[config.mk]
export PLATFORM = ihp-sg13g2
export DESIGN_NAME = mem_port_arbiter
export DESIGN_NICKNAME = d
export VERILOG_FILES = /design/src/rtl/mem_port_arbiter.sv
export SDC_FILE = /design/constraint.sdc
export NUM_CORES = 1
export LEC_CHECK = 0
export ABC_AREA = 1
export CORE_MARGIN = 24
export CORE_UTILIZATION = 35
export CTS_CLUSTER_SIZE = 8
export DETAILED_ROUTE_END_ITERATION = 12
export DONT_BUFFER_PORTS = 1
export SKIP_CTS_REPAIR_TIMING = 1
export SLEW_MARGIN = 20
export SYNTH_ARGS = -nofsm -noshare
export SYNTH_HDL_FRONTEND = slang
export SYNTH_SLANG_ARGS = --single-unit
[constraint.sdc]
create_clock -name clk -period 3.2 [get_ports clk]
set_input_delay 0.96 -clock clk [delete_from_list [all_inputs] [get_ports clk]]
set_output_delay 0.96 -clock clk [all_outputs]
set_load 0.005 [all_outputs]
[src/rtl/mem_port_arbiter.sv]
// mem_port_arbiter: shares one synchronous 16-bit memory port between the
// processor (port 0) and the loader/debug master (port 1). One transaction
// is in flight at a time: IDLE picks a winner and latches its command, ISSUE
// drives the memory for exactly one cycle, RESP returns read data or a write
// acknowledge to the owner.
module mem_port_arbiter #(
  parameter int AW         = 16,
  parameter int DW         = 16,
  parameter int FIXED_PRIO = 0
) (
  input  logic          clk,
  input  logic          rst,
  input  logic          req0,
  input  logic          we0,
  input  logic [AW-1:0] addr0,
  input  logic [DW-1:0] wdata0,
  output logic          gnt0,
  output logic          rvalid0,
  output logic [DW-1:0] rdata0,
  input  logic          req1,
  input  logic          we1,
  input  logic [AW-1:0] addr1,
  input  logic [DW-1:0] wdata1,
  output logic          gnt1,
  output logic          rvalid1,
  output logic [DW-1:0] rdata1,
  output logic          mem_we,
  output logic [AW-1:0] mem_addr,
  output logic [DW-1:0] mem_wdata,
  input  logic [DW-1:0] mem_rdata,
  output logic          busy,
  output logic          owner
);

  typedef enum logic [1:0] {
    IDLE  = 2'd0,
    ISSUE = 2'd1,
    RESP  = 2'd2
  } state_t;

  state_t        state;
  logic          last;
  logic          cur_we;
  logic          winner;
  logic [DW-1:0] rdata0_q;
  logic [DW-1:0] rdata1_q;

  // Winner selection for the IDLE cycle: a lone requester wins outright; on
  // contention either port 0 always wins or the port not served last wins.
  always_comb begin
    winner = 1'b0;
    if (req0 && req1) begin
      winner = (FIXED_PRIO != 0) ? 1'b0 : ~last;
    end else if (req1) begin
      winner = 1'b1;
    end
  end

  // Transaction sequencer with registered memory strobes and handshakes; an
  // asynchronous reset abandons any transaction without a grant or response.
  always_ff @(posedge clk or posedge rst) begin
    if (rst) begin
      state     <= IDLE;
      last      <= 1'b1;
      owner     <= 1'b0;
      cur_we    <= 1'b0;
      gnt0      <= 1'b0;
      gnt1      <= 1'b0;
      rvalid0   <= 1'b0;
      rvalid1   <= 1'b0;
      mem_we    <= 1'b0;
      mem_addr  <= '0;
      mem_wdata <= '0;
      busy      <= 1'b0;
      rdata0_q  <= '0;
      rdata1_q  <= '0;
    end else begin
      case (state)
        IDLE: begin
          gnt0    <= 1'b0;
          gnt1    <= 1'b0;
          rvalid0 <= 1'b0;
          rvalid1 <= 1'b0;
          mem_we  <= 1'b0;
          if (req0 || req1) begin
            owner     <= winner;
            cur_we    <= winner ? we1 : we0;
            mem_we    <= winner ? we1 : we0;
            mem_addr  <= winner ? addr1 : addr0;
            mem_wdata <= winner ? wdata1 : wdata0;
            gnt0      <= ~winner;
            gnt1      <= winner;
            busy      <= 1'b1;
            state     <= ISSUE;
          end
        end
        ISSUE: begin
          mem_we  <= 1'b0;
          gnt0    <= 1'b0;
          gnt1    <= 1'b0;
          last    <= owner;
          rvalid0 <= ~owner;
          rvalid1 <= owner;
          state   <= RESP;
        end
        RESP: begin
          rvalid0 <= 1'b0;
          rvalid1 <= 1'b0;
          busy    <= 1'b0;
          if (!cur_we) begin
            if (owner) begin
              rdata1_q <= mem_rdata;
            end else begin
              rdata0_q <= mem_rdata;
            end
          end
          state <= IDLE;
        end
        default: begin
          mem_we  <= 1'b0;
          gnt0    <= 1'b0;
          gnt1    <= 1'b0;
          rvalid0 <= 1'b0;
          rvalid1 <= 1'b0;
          busy    <= 1'b0;
          state   <= IDLE;
        end
      endcase
    end
  end

  // Read data reaches the owner straight from memory during RESP and is held
  // by the per-port register from then on.
  always_comb begin
    rdata0 = rdata0_q;
    rdata1 = rdata1_q;
    if (state == RESP && !cur_we) begin
      if (owner) begin
        rdata1 = mem_rdata;
      end else begin
        rdata0 = mem_rdata;
      end
    end
  end

endmodule
==> impl_metrics.tcl, run 1 <==
set metrics [dict create \
    status "complete, but fails checks" \
    violations "fanout limit" \
    fin_skew_ns 0.00306 \
    dpl.hpwl_mm 12.4 \
    cts_tree "done" \
    route.metal4.wl_um 214 \
    drv_fanout 1 \
    synth-seq-cells 75 \
    grt.overflow.total 0 \
    cts_root_buf "buf_4" \
    area_growth_pct 6.13 \
    crit_path_start "state[1]" \
    cts.sinks 75 \
    tightest_slew_ns 0.232 \
    die_height_um 181 \
    wl_per_cell_um 38.2 \
    crit_fanout 8 \
    place_ws_ns 1.04 \
    grt_start_max_net_pins 37 \
    die_w_um 181 \
    drt_pass1_iterations 4 \
    netlist_instances 359 \
    gp_congestion 0.552 \
    die_area_um2 32700 \
    synthDistinctLibCells 17 \
    via_per_inst 6.61 \
    path_clk_slew_ns 0.03 \
    worstPathArrival_ns 1.39 \
    syn_area_um2 6190 \
    metal2Wirelength_mm 9.05 \
    leakage_uw 0.683 \
    numPortBuffers 0 \
    ys_seq_area_frac 0.594 \
    ys_warn_count 1 \
    path_cells "nand2_2 -> nor2_2 -> nand2_2 -> buf_1 -> buf_1 -> o21ai_1" \
    crit_slowest_cell "dfrbpq_1" \
    tap_cells 0 \
    drc 0 \
    clockBufferDepth 2 \
    finalCriticalPeriod_ns 2.35 \
    hold_path.class "flop to flop" \
    cp.required_ns 2.24 \
    n_antenna_cell 0 \
    insertion_delay_ns 0.33 \
    top_layer_used "Metal5" \
    cts_buffers 17 \
    rows 34 \
    max_stage_delay_ns 0.25 \
    start_util 0.363 \
    fin_crit_sh 0.736 \
    slew_headroom 0.907 \
    fp.coreArea_um2 17000 \
    grt_pass1_wl_mm 22.3 \
    nNetsFinal 482 \
    rr_startpoint "state[1]" \
    worstHoldStart "last" \
    cp-end-kind "primary output" \
    crit_path_start_kind "flop" \
    irDropWorstVdd_mv 3.21 \
    ant_nets 0 \
    setup_slack_ns 0.845 \
    antenna_found_initial 0 \
    syn_area_per_cell_um2 17.2 \
    layout-drive-gt1-share 0.0752 \
    drv_slew 0 \
    io_pins 157 \
    routed_wl_mm 15.3 \
    worstSetupPathType "flop to primary output" \
    cap_violations 0 \
    grt_setup_unrepaired "no" \
    drt_iter0_markers 102 \
    syn_nets 445 \
    fin_setup_tns_ns 0 \
    power_density_nw_per_um2 519 \
    grt_usage 0.0631 \
    grt_pass1_vias 2731 \
    cts_max_level 4 \
    hold_viol 0 \
    finalSetupViolCount 0 \
    fmax_mhz 425 \
    routed-via-count 2638 \
    wl_metal3_mm 5.99 \
]
## final cells by class
class                           instances  area, µm²
Clock buffer                           17        392
Timing Repair Buffer                   43        312
Sequential cell                        75       3670
Fill cell                            1080      10500
Inverter                               33        187
Clock inverter                          5       27.2
Multi-Input combinational cell        226       1970
## synth_stat cells
library cell / number / area [µm²]
nand2b_1: 8 / 72.6
buf_8: 6 / 142
buf_1: 6 / 43.5
a21oi_1: 1 / 9.07
nand3_1: 69 / 626
o21ai_1: 35 / 318
nand2_1: 75 / 544
nand4_1: 25 / 272
inv_1: 29 / 158
buf_4: 9 / 131
nand2_2: 5 / 54.4
buf_2: 4 / 36.3
nor2_2: 4 / 43.5
nor2_1: 3 / 21.8
inv_2: 4 / 29.0
dfrbpq_1: 75 / 3670
a21o_1: 1 / 12.7
## worst max-delay path: cells and delay by family, from the launching register on
family / cells / cell delay (ns)
simple gates: 3 / 0.27
compound gates: 1 / 0.21
flops: 1 / 0.25
buf+inv: 2 / 0.33
## layer usage
metal	vias up	track usage
Metal1	1336	-
Metal2	1242	0.174
Metal5	-	0
Metal4	2	0
Metal3	58	0.0885
## kinds of logic (layout without fill, tap and decap cells)
family                 Yosys count  in the layout  share of synthesized area
AOI/OAI and AO/OA               37             37                     0.0548
buffers and inverters           58             98                     0.0871
and+or+nand+nor                189            189                      0.264
DFF                             75             75                      0.594
## placed cells by master (no fill, tap or decap), drive strengths merged
cell type,netlist,layout
buf,25,60
nand2b,8,8
dfrbpq,75,75
nand4,25,25
a21oi,1,1
nand2,80,80
inv,33,38
o21ai,35,35
nand3,69,69
nor2,7,7
a21o,1,1
## path summary, 6_finish.rpt
kind / cells past startpoint / endpoint / slack, ns
max: 6 / rdata0[5] / 0.85
min: 2 / last / 0.30
max reg2reg: 8 / mem_wdata[4] / 1.81
min reg2reg: 2 / last / 0.30
max in group asynchronous: 3 / mem_addr[7] / 1.76
min in group asynchronous: 1 / rdata1_q[9] / 0.87
## report_power, final
part / internal [µW] / switching (µW) / total (µW)
combinational: 225 / 470 / 694
clock: 381 / 251 / 633
sequential: 1900 / 179 / 2080
## sequential cells by signal, indices dropped and copies added (netlist names)
signal and count:
mem_wdata 16, gnt0 1, state 2, rvalid1 1
rvalid0 1, owner 1, rdata1_q 16, mem_addr 16
mem_we 1, last 1, busy 1, cur_we 1
gnt1 1, rdata0_q 16
## stage by stage
stage	instances	area [µm²]	util	hold WS (ns)	total power, µW
after floorplan	359	6190	-	0.271	2580
after global placement	377	6150	0.361	0.286	2780
after detailed placement	377	6150	0.361	0.291	2810
after CTS	399	6570	0.386	0.300	3460
after global routing	399	6570	0.386	0.311	3610
final	399	6570	0.386	0.301	3410
Note: power is estimated with default switching activity, not from simulation.
==> inputs of run 2 (changes only) <==
- ABC_AREA: 1 -> 0
- clock period: 3.2 -> 2.2 ns (I/O delays scaled with it)
==> run 2 against run 1 <==
  * The flow still finishes with violations (fanout limit)
  * Largest power group unchanged
  * Combinational power up 70%
  * Final area rose by 2.0%
  * Register-to-register slack got worse by 0.96 ns
  * Area after synthesis grew 0.23%
  * Sequential power increased by 46%
  * Highest routed layer is now Metal4
  * Clock power grew 44%
  * Clock skew is 0.0056 ns higher
  * Core utilization up 0.65 points
  * Worst hold slack gained 0.016 ns
  * Sequential share of layout area down 1.1 points
==> impl_metrics.tcl, run 2 <==
set metrics [dict create \
    worstSetupPathType "flop to primary output" \
    start_util 0.363 \
    finalSetupViolCount 0 \
    wl_per_cell_um 43.9 \
    max_stage_delay_ns 0.27 \
    routed_wl_mm 15.2 \
    cts_root_buf "buf_4" \
    grt_start_max_net_pins 37 \
    status "complete, but fails checks" \
    fill_cells 1055 \
    syn_area_um2 6200 \
    fin_setup_tns_ns 0 \
    tightest_slew_ns 0.280 \
    tap_cells 0 \
    swShare 0.255 \
    synth_area_leader_cell "dfrbpq_1" \
    cp.required_ns 1.54 \
    slew_headroom 0.889 \
    antenna_found_initial 0 \
    internal-power_uw 3810 \
    leakage_uw 0.683 \
    netlist_instances 308 \
    r2r_slack_ns 0.85 \
    switchingPower_uw 1310 \
    cts_max_level 4 \
    p_total_uw 5120 \
    ys.flop_type "dfrbpq_1" \
    worstPathArrival_ns 1.39 \
    io_pins 157 \
    violations "fanout limit" \
    dpl.hpwl_mm 12.4 \
    insertion_delay_ns 0.33 \
    grt.overflow.total 0 \
    cts_tree "done" \
    die_area_um2 32800 \
    hold_path.class "flop to flop" \
    crit_slowest_cell "buf_1" \
    die_height_um 181 \
    layout_commonest_cell "dfrbpq_1" \
    synthDistinctLibCells 23 \
    layout_common_cells "dfrbpq_1, nand4_1, buf_1" \
    cp-end-kind "primary output" \
    clockBufferDepth 2 \
    path_cells "nand2b_2 -> nor3_2 -> buf_1 -> mux2_2" \
    clkPwrFrac 0.178 \
    final_cells 346 \
    grt_pass1_wl_mm 22.2 \
    drv_slew 0 \
    numPortBuffers 0 \
    syn_nets 394 \
    cts.sinks 75 \
    ys_seq_area_frac 0.592 \
    drc 0 \
    area_growth_pct 8.05 \
    syn_area_per_cell_um2 20.1 \
    drv_fanout 1 \
    n_antenna_cell 0 \
    pwr-share-seq 0.591 \
    fin_skew_ns 0.00865 \
    synthTopCellsByCount "dfrbpq_1, nand4_1, o21ai_1" \
    nNetsFinal 429 \
    dp_cells 324 \
    gp_congestion 0.581 \
    hold_viol 0 \
    crit_path_start_kind "flop" \
    power_density_nw_per_um2 764 \
    crit_fanout 8 \
    place_ws_ns 0.470 \
    irDropWorstVdd_mv 7.34 \
    synth_top_area_share 0.592 \
    drt_iter0_markers 138 \
    die_w_um 181 \
    fp.coreArea_um2 17100 \
    netlist_top_cells_area "dfrbpq_1, nand4_1, mux2_1, o21ai_1, nand3_1" \
    layout-drive-gt1-share 0.104 \
    cap_violations 0 \
    cts_buffers 17 \
    fin_crit_sh 0.930 \
    finalCriticalPeriod_ns 2.05 \
    ant_nets 0 \
    path_clk_slew_ns 0.03 \
    fmax_mhz 489 \
    synth.most_common_cell "dfrbpq_1" \
    comb_power_share 0.230 \
    grt_usage 0.0624 \
    grt_pass1_vias 2665 \
    setup_slack_ns 0.154 \
    ys_warn_count 1 \
    drt_pass1_iterations 4 \
    routed-via-count 2516 \
    synth-seq-cells 75 \
    rows 34 \
    via_per_inst 7.27 \
    grt_setup_unrepaired "no" \
]
[run 2: cell types whose count changed after synthesis, sizes merged, moves of 2 or more]
cell	delta
a221oi	+8
nand3	-42
nor2	-3
nand4	+25
inv	-17
mux2	+32
nand2b	-4
nand2	-78
and2	+8
nor2b	+2
nor3	+3
a22oi	+8
buf	+5
a21o	+2
[run 2: area by class of cell]
class / instances / area [µm²] / area share
multi-input cells: 187 / 2180 / 0.326
inverters: 16 / 87.1 / 0.0130
clock inverters: 5 / 27.2 / 0.00406
flip-flops and latches: 75 / 3670 / 0.548
clock buffers: 17 / 392 / 0.0585
repair buffers: 46 / 337 / 0.0504
[run 2: critical path: cells and delay by family (launching register included)]
| family | cells | cell delay (ns) |
|---|---|---|
| mux | 1 | 0.25 |
| flops | 1 | 0.20 |
| buf+inv | 1 | 0.27 |
| simple gates | 2 | 0.34 |
[run 2: cell families after synthesis]
| logic type | after synthesis | share of synthesized area |
|---|---|---|
| and+or+nand+nor | 101 | 0.165 |
| DFF | 75 | 0.592 |
| AOI/OAI and AO/OA | 54 | 0.0901 |
| buffers and inverters | 46 | 0.0556 |
| muxes | 32 | 0.0971 |
[run 2: metrics by stage]
stage,utilization,hold WS (ns),area [µm²]
2_1_floorplan,-,0.277,6200
3_3_place_gp,0.368,0.313,6280
3_5_place_dp,0.368,0.318,6280
4_1_cts,0.392,0.328,6700
5_1_grt,0.392,0.350,6700
6_report,0.392,0.316,6700
[run 2: routing by layer]
metal	wire, µm	track usage
Metal2	7630	0.146
Metal5	0	0
Metal3	7390	0.108
Metal4	161	0
[run 2: power by group through the flow]
stage / sequential, µW / clock (µW) / combinational (µW)
4_1_cts: 3050 / 944 / 1200
2_1_floorplan: 2930 / 0 / 897
5_1_grt: 3090 / 1000 / 1340
6_report: 3030 / 913 / 1180
3_3_place_gp: 3060 / 0 / 1160
3_5_place_dp: 3070 / 0 / 1190
[run 2: worst paths after layout]
kind | from | end | cells after the start
worst max-delay path | state[0] | rdata1[5] | 4
worst min-delay path | mem_addr[10] | mem_addr[10] | 2
worst min register to register | mem_addr[10] | mem_addr[10] | 2
worst max register to register | state[1] | mem_wdata[11] | 6
max in group asynchronous | rst | mem_addr[12] | 3
min in group asynchronous | rst | rdata1_q[6] | 1
==> inputs of run 3 (changes only) <==
- CORE_UTILIZATION: 35 -> 60
- PLACE_DENSITY: unset -> 0.86
- SLEW_MARGIN: 20 -> 0
==> run 3 against run 2 <==
  * The run still ends with fanout limit unresolved
  * Register-to-register slack gained 0.07 ns
  * Worst hold slack got worse by 0.0023 ns
  * Via count grew 1.2%
  * Sequential cell count unchanged
  * Cell count fell by 0.58%
  * Power down 0.67%
  * Core utilization up 28 points
  * Non-clock buffer count down 2
  * Clock skew down 0.0057 ns
  * Global-route usage up 2.3 points
  * Routed wire length fell by 7.8%
  * Sequential power hardly changed
==> impl_metrics.tcl, run 3 (synthesized netlist as in run 2, its figures left out) <==
set metrics [dict create \
    start_util 0.623 \
    clkPwrFrac 0.175 \
    swShare 0.250 \
    area_growth_pct 7.93 \
    irDropWorstVdd_mv 5.17 \
    status "complete, but fails checks" \
    crit_buf_inv 1 \
    layout-drive-gt1-share 0.108 \
    finalCriticalPeriod_ns 2.01 \
    rows 26 \
    antenna_found_initial 0 \
    grt_start_max_net_pins 37 \
    pwr-share-seq 0.594 \
    max_stage_delay_ns 0.23 \
    via_per_inst 7.40 \
    cts_max_level 4 \
    slew_headroom 0.901 \
    worstSetupPathType "flop to primary output" \
    rr_startpoint "state[1]" \
    worstHoldStart "mem_addr[12]" \
    clockBufferDepth 2 \
    final_area_um2 6690 \
    cts_tree "done" \
    dpl.hpwl_mm 11.5 \
    gp_congestion 0.585 \
    crit_path_start_kind "flop" \
    path_cells "nand2b_2 -> nor3_2 -> buf_2 -> mux2_1" \
    crit_fanout 8 \
    fmax_mhz 498 \
    ant_nets 0 \
    layout_common_cells "dfrbpq_1, nand4_1, buf_1" \
    fp.coreArea_um2 9950 \
    numPortBuffers 0 \
    io_pins 157 \
    drc 0 \
    nNetsFinal 427 \
    fin_setup_tns_ns 0 \
    finalSetupViolCount 0 \
    dp_cells 322 \
    die_height_um 150 \
    leakage_uw 0.248 \
    grt_pass1_wl_mm 20.5 \
    drv_fanout 1 \
    placed_area_um2 6270 \
    routed-via-count 2545 \
    cts_root_buf "buf_4" \
    cts.sinks 75 \
    grt_pass1_vias 2655 \
    cts_buffers 17 \
    power_density_nw_per_um2 759 \
    crit_slowest_cell "mux2_1" \
    internal-power_uw 3810 \
    final_cells 344 \
    layout_commonest_cell "dfrbpq_1" \
    p_total_uw 5080 \
    fin_worst_hold_slack_ns 0.314 \
    insertion_delay_ns 0.33 \
    path_clk_slew_ns 0.03 \
    drt_iter0_markers 140 \
    n_antenna_cell 0 \
    fin_crit_sh 0.912 \
    tightest_slew_ns 0.249 \
    violations "fanout limit" \
    tap_cells 0 \
    hold_path.class "flop to flop" \
    worstPathArrival_ns 1.35 \
    drv_slew 0 \
    wl_per_cell_um 40.7 \
    fin_skew_ns 0.00291 \
    cp-end-kind "primary output" \
    crit_path_start "state[0]" \
    die_w_um 150 \
    crit_family "simple AND/OR/NAND/NOR gates" \
    comb_power_share 0.230 \
    hold_viol 0 \
    routed_wl_mm 14.0 \
    fill_cells 454 \
    grt_setup_unrepaired "no" \
    switchingPower_uw 1270 \
    grt.overflow.total 0 \
    die_area_um2 22400 \
    grt_usage 0.0855 \
    cap_violations 0 \
    drt_pass1_iterations 4 \
    cp.required_ns 1.54 \
]
run 3: worst reg2reg max path, stage delays in order, from the launching register on:
cell	delay, ns
dfrbpq_1	0.22
nor2_1	0.19
buf_1	0.20
buf_1	0.16
buf_1	0.18
nand4_1	0.15
nand3_1	0.07
run 3: metrics by stage:
step	setup slack, ns	util
4_1_cts	0.0806	0.672
5_1_grt	0.0793	0.672
3_5_place_dp	0.437	0.630
3_3_place_gp	0.501	0.630
6_report	0.194	0.672
2_1_floorplan	0.0277	-
run 3: area by class of cell:
class,instances,area [µm²],area share
clock buffer,17,392,0.0586
multi-input combinational,187,2180,0.326
clock inverter,5,27.2,0.00407
sequential,75,3670,0.549
inverter,16,87.1,0.0130
timing repair buffer,44,330,0.0493
run 3: path summary, 6_finish.rpt:
| check | end | slack, ns | cells after the start |
|---|---|---|---|
| setup / recovery | rdata0[0] | 0.19 | 4 |
| hold / removal | mem_addr[12] | 0.31 | 2 |
| setup reg to reg | mem_addr[3] | 0.92 | 6 |
| hold reg to reg | mem_addr[12] | 0.31 | 2 |
| max in group asynchronous | mem_wdata[15] | 1.07 | 3 |
| min in group asynchronous | rdata1_q[8] | 0.61 | 1 |
run 3: power by group through the flow:
| stage | clock network, µW | registers, µW | logic, µW |
|---|---|---|---|
| after floorplan | 0 | 2930 | 897 |
| after global placement | 0 | 3050 | 1130 |
| after detailed placement | 0 | 3060 | 1180 |
| after CTS | 908 | 3040 | 1180 |
| after global routing | 963 | 3090 | 1310 |
| final | 891 | 3020 | 1170 |
run 3: metal layers:
metal	track usage	vias up	wire (µm)	part of all wire
Metal1	-	1270	-	-
Metal2	0.203	1215	6830	0.49
Metal3	0.145	60	6890	0.49
Metal4	0	0	270	0.019
Metal5	0	-	0	0
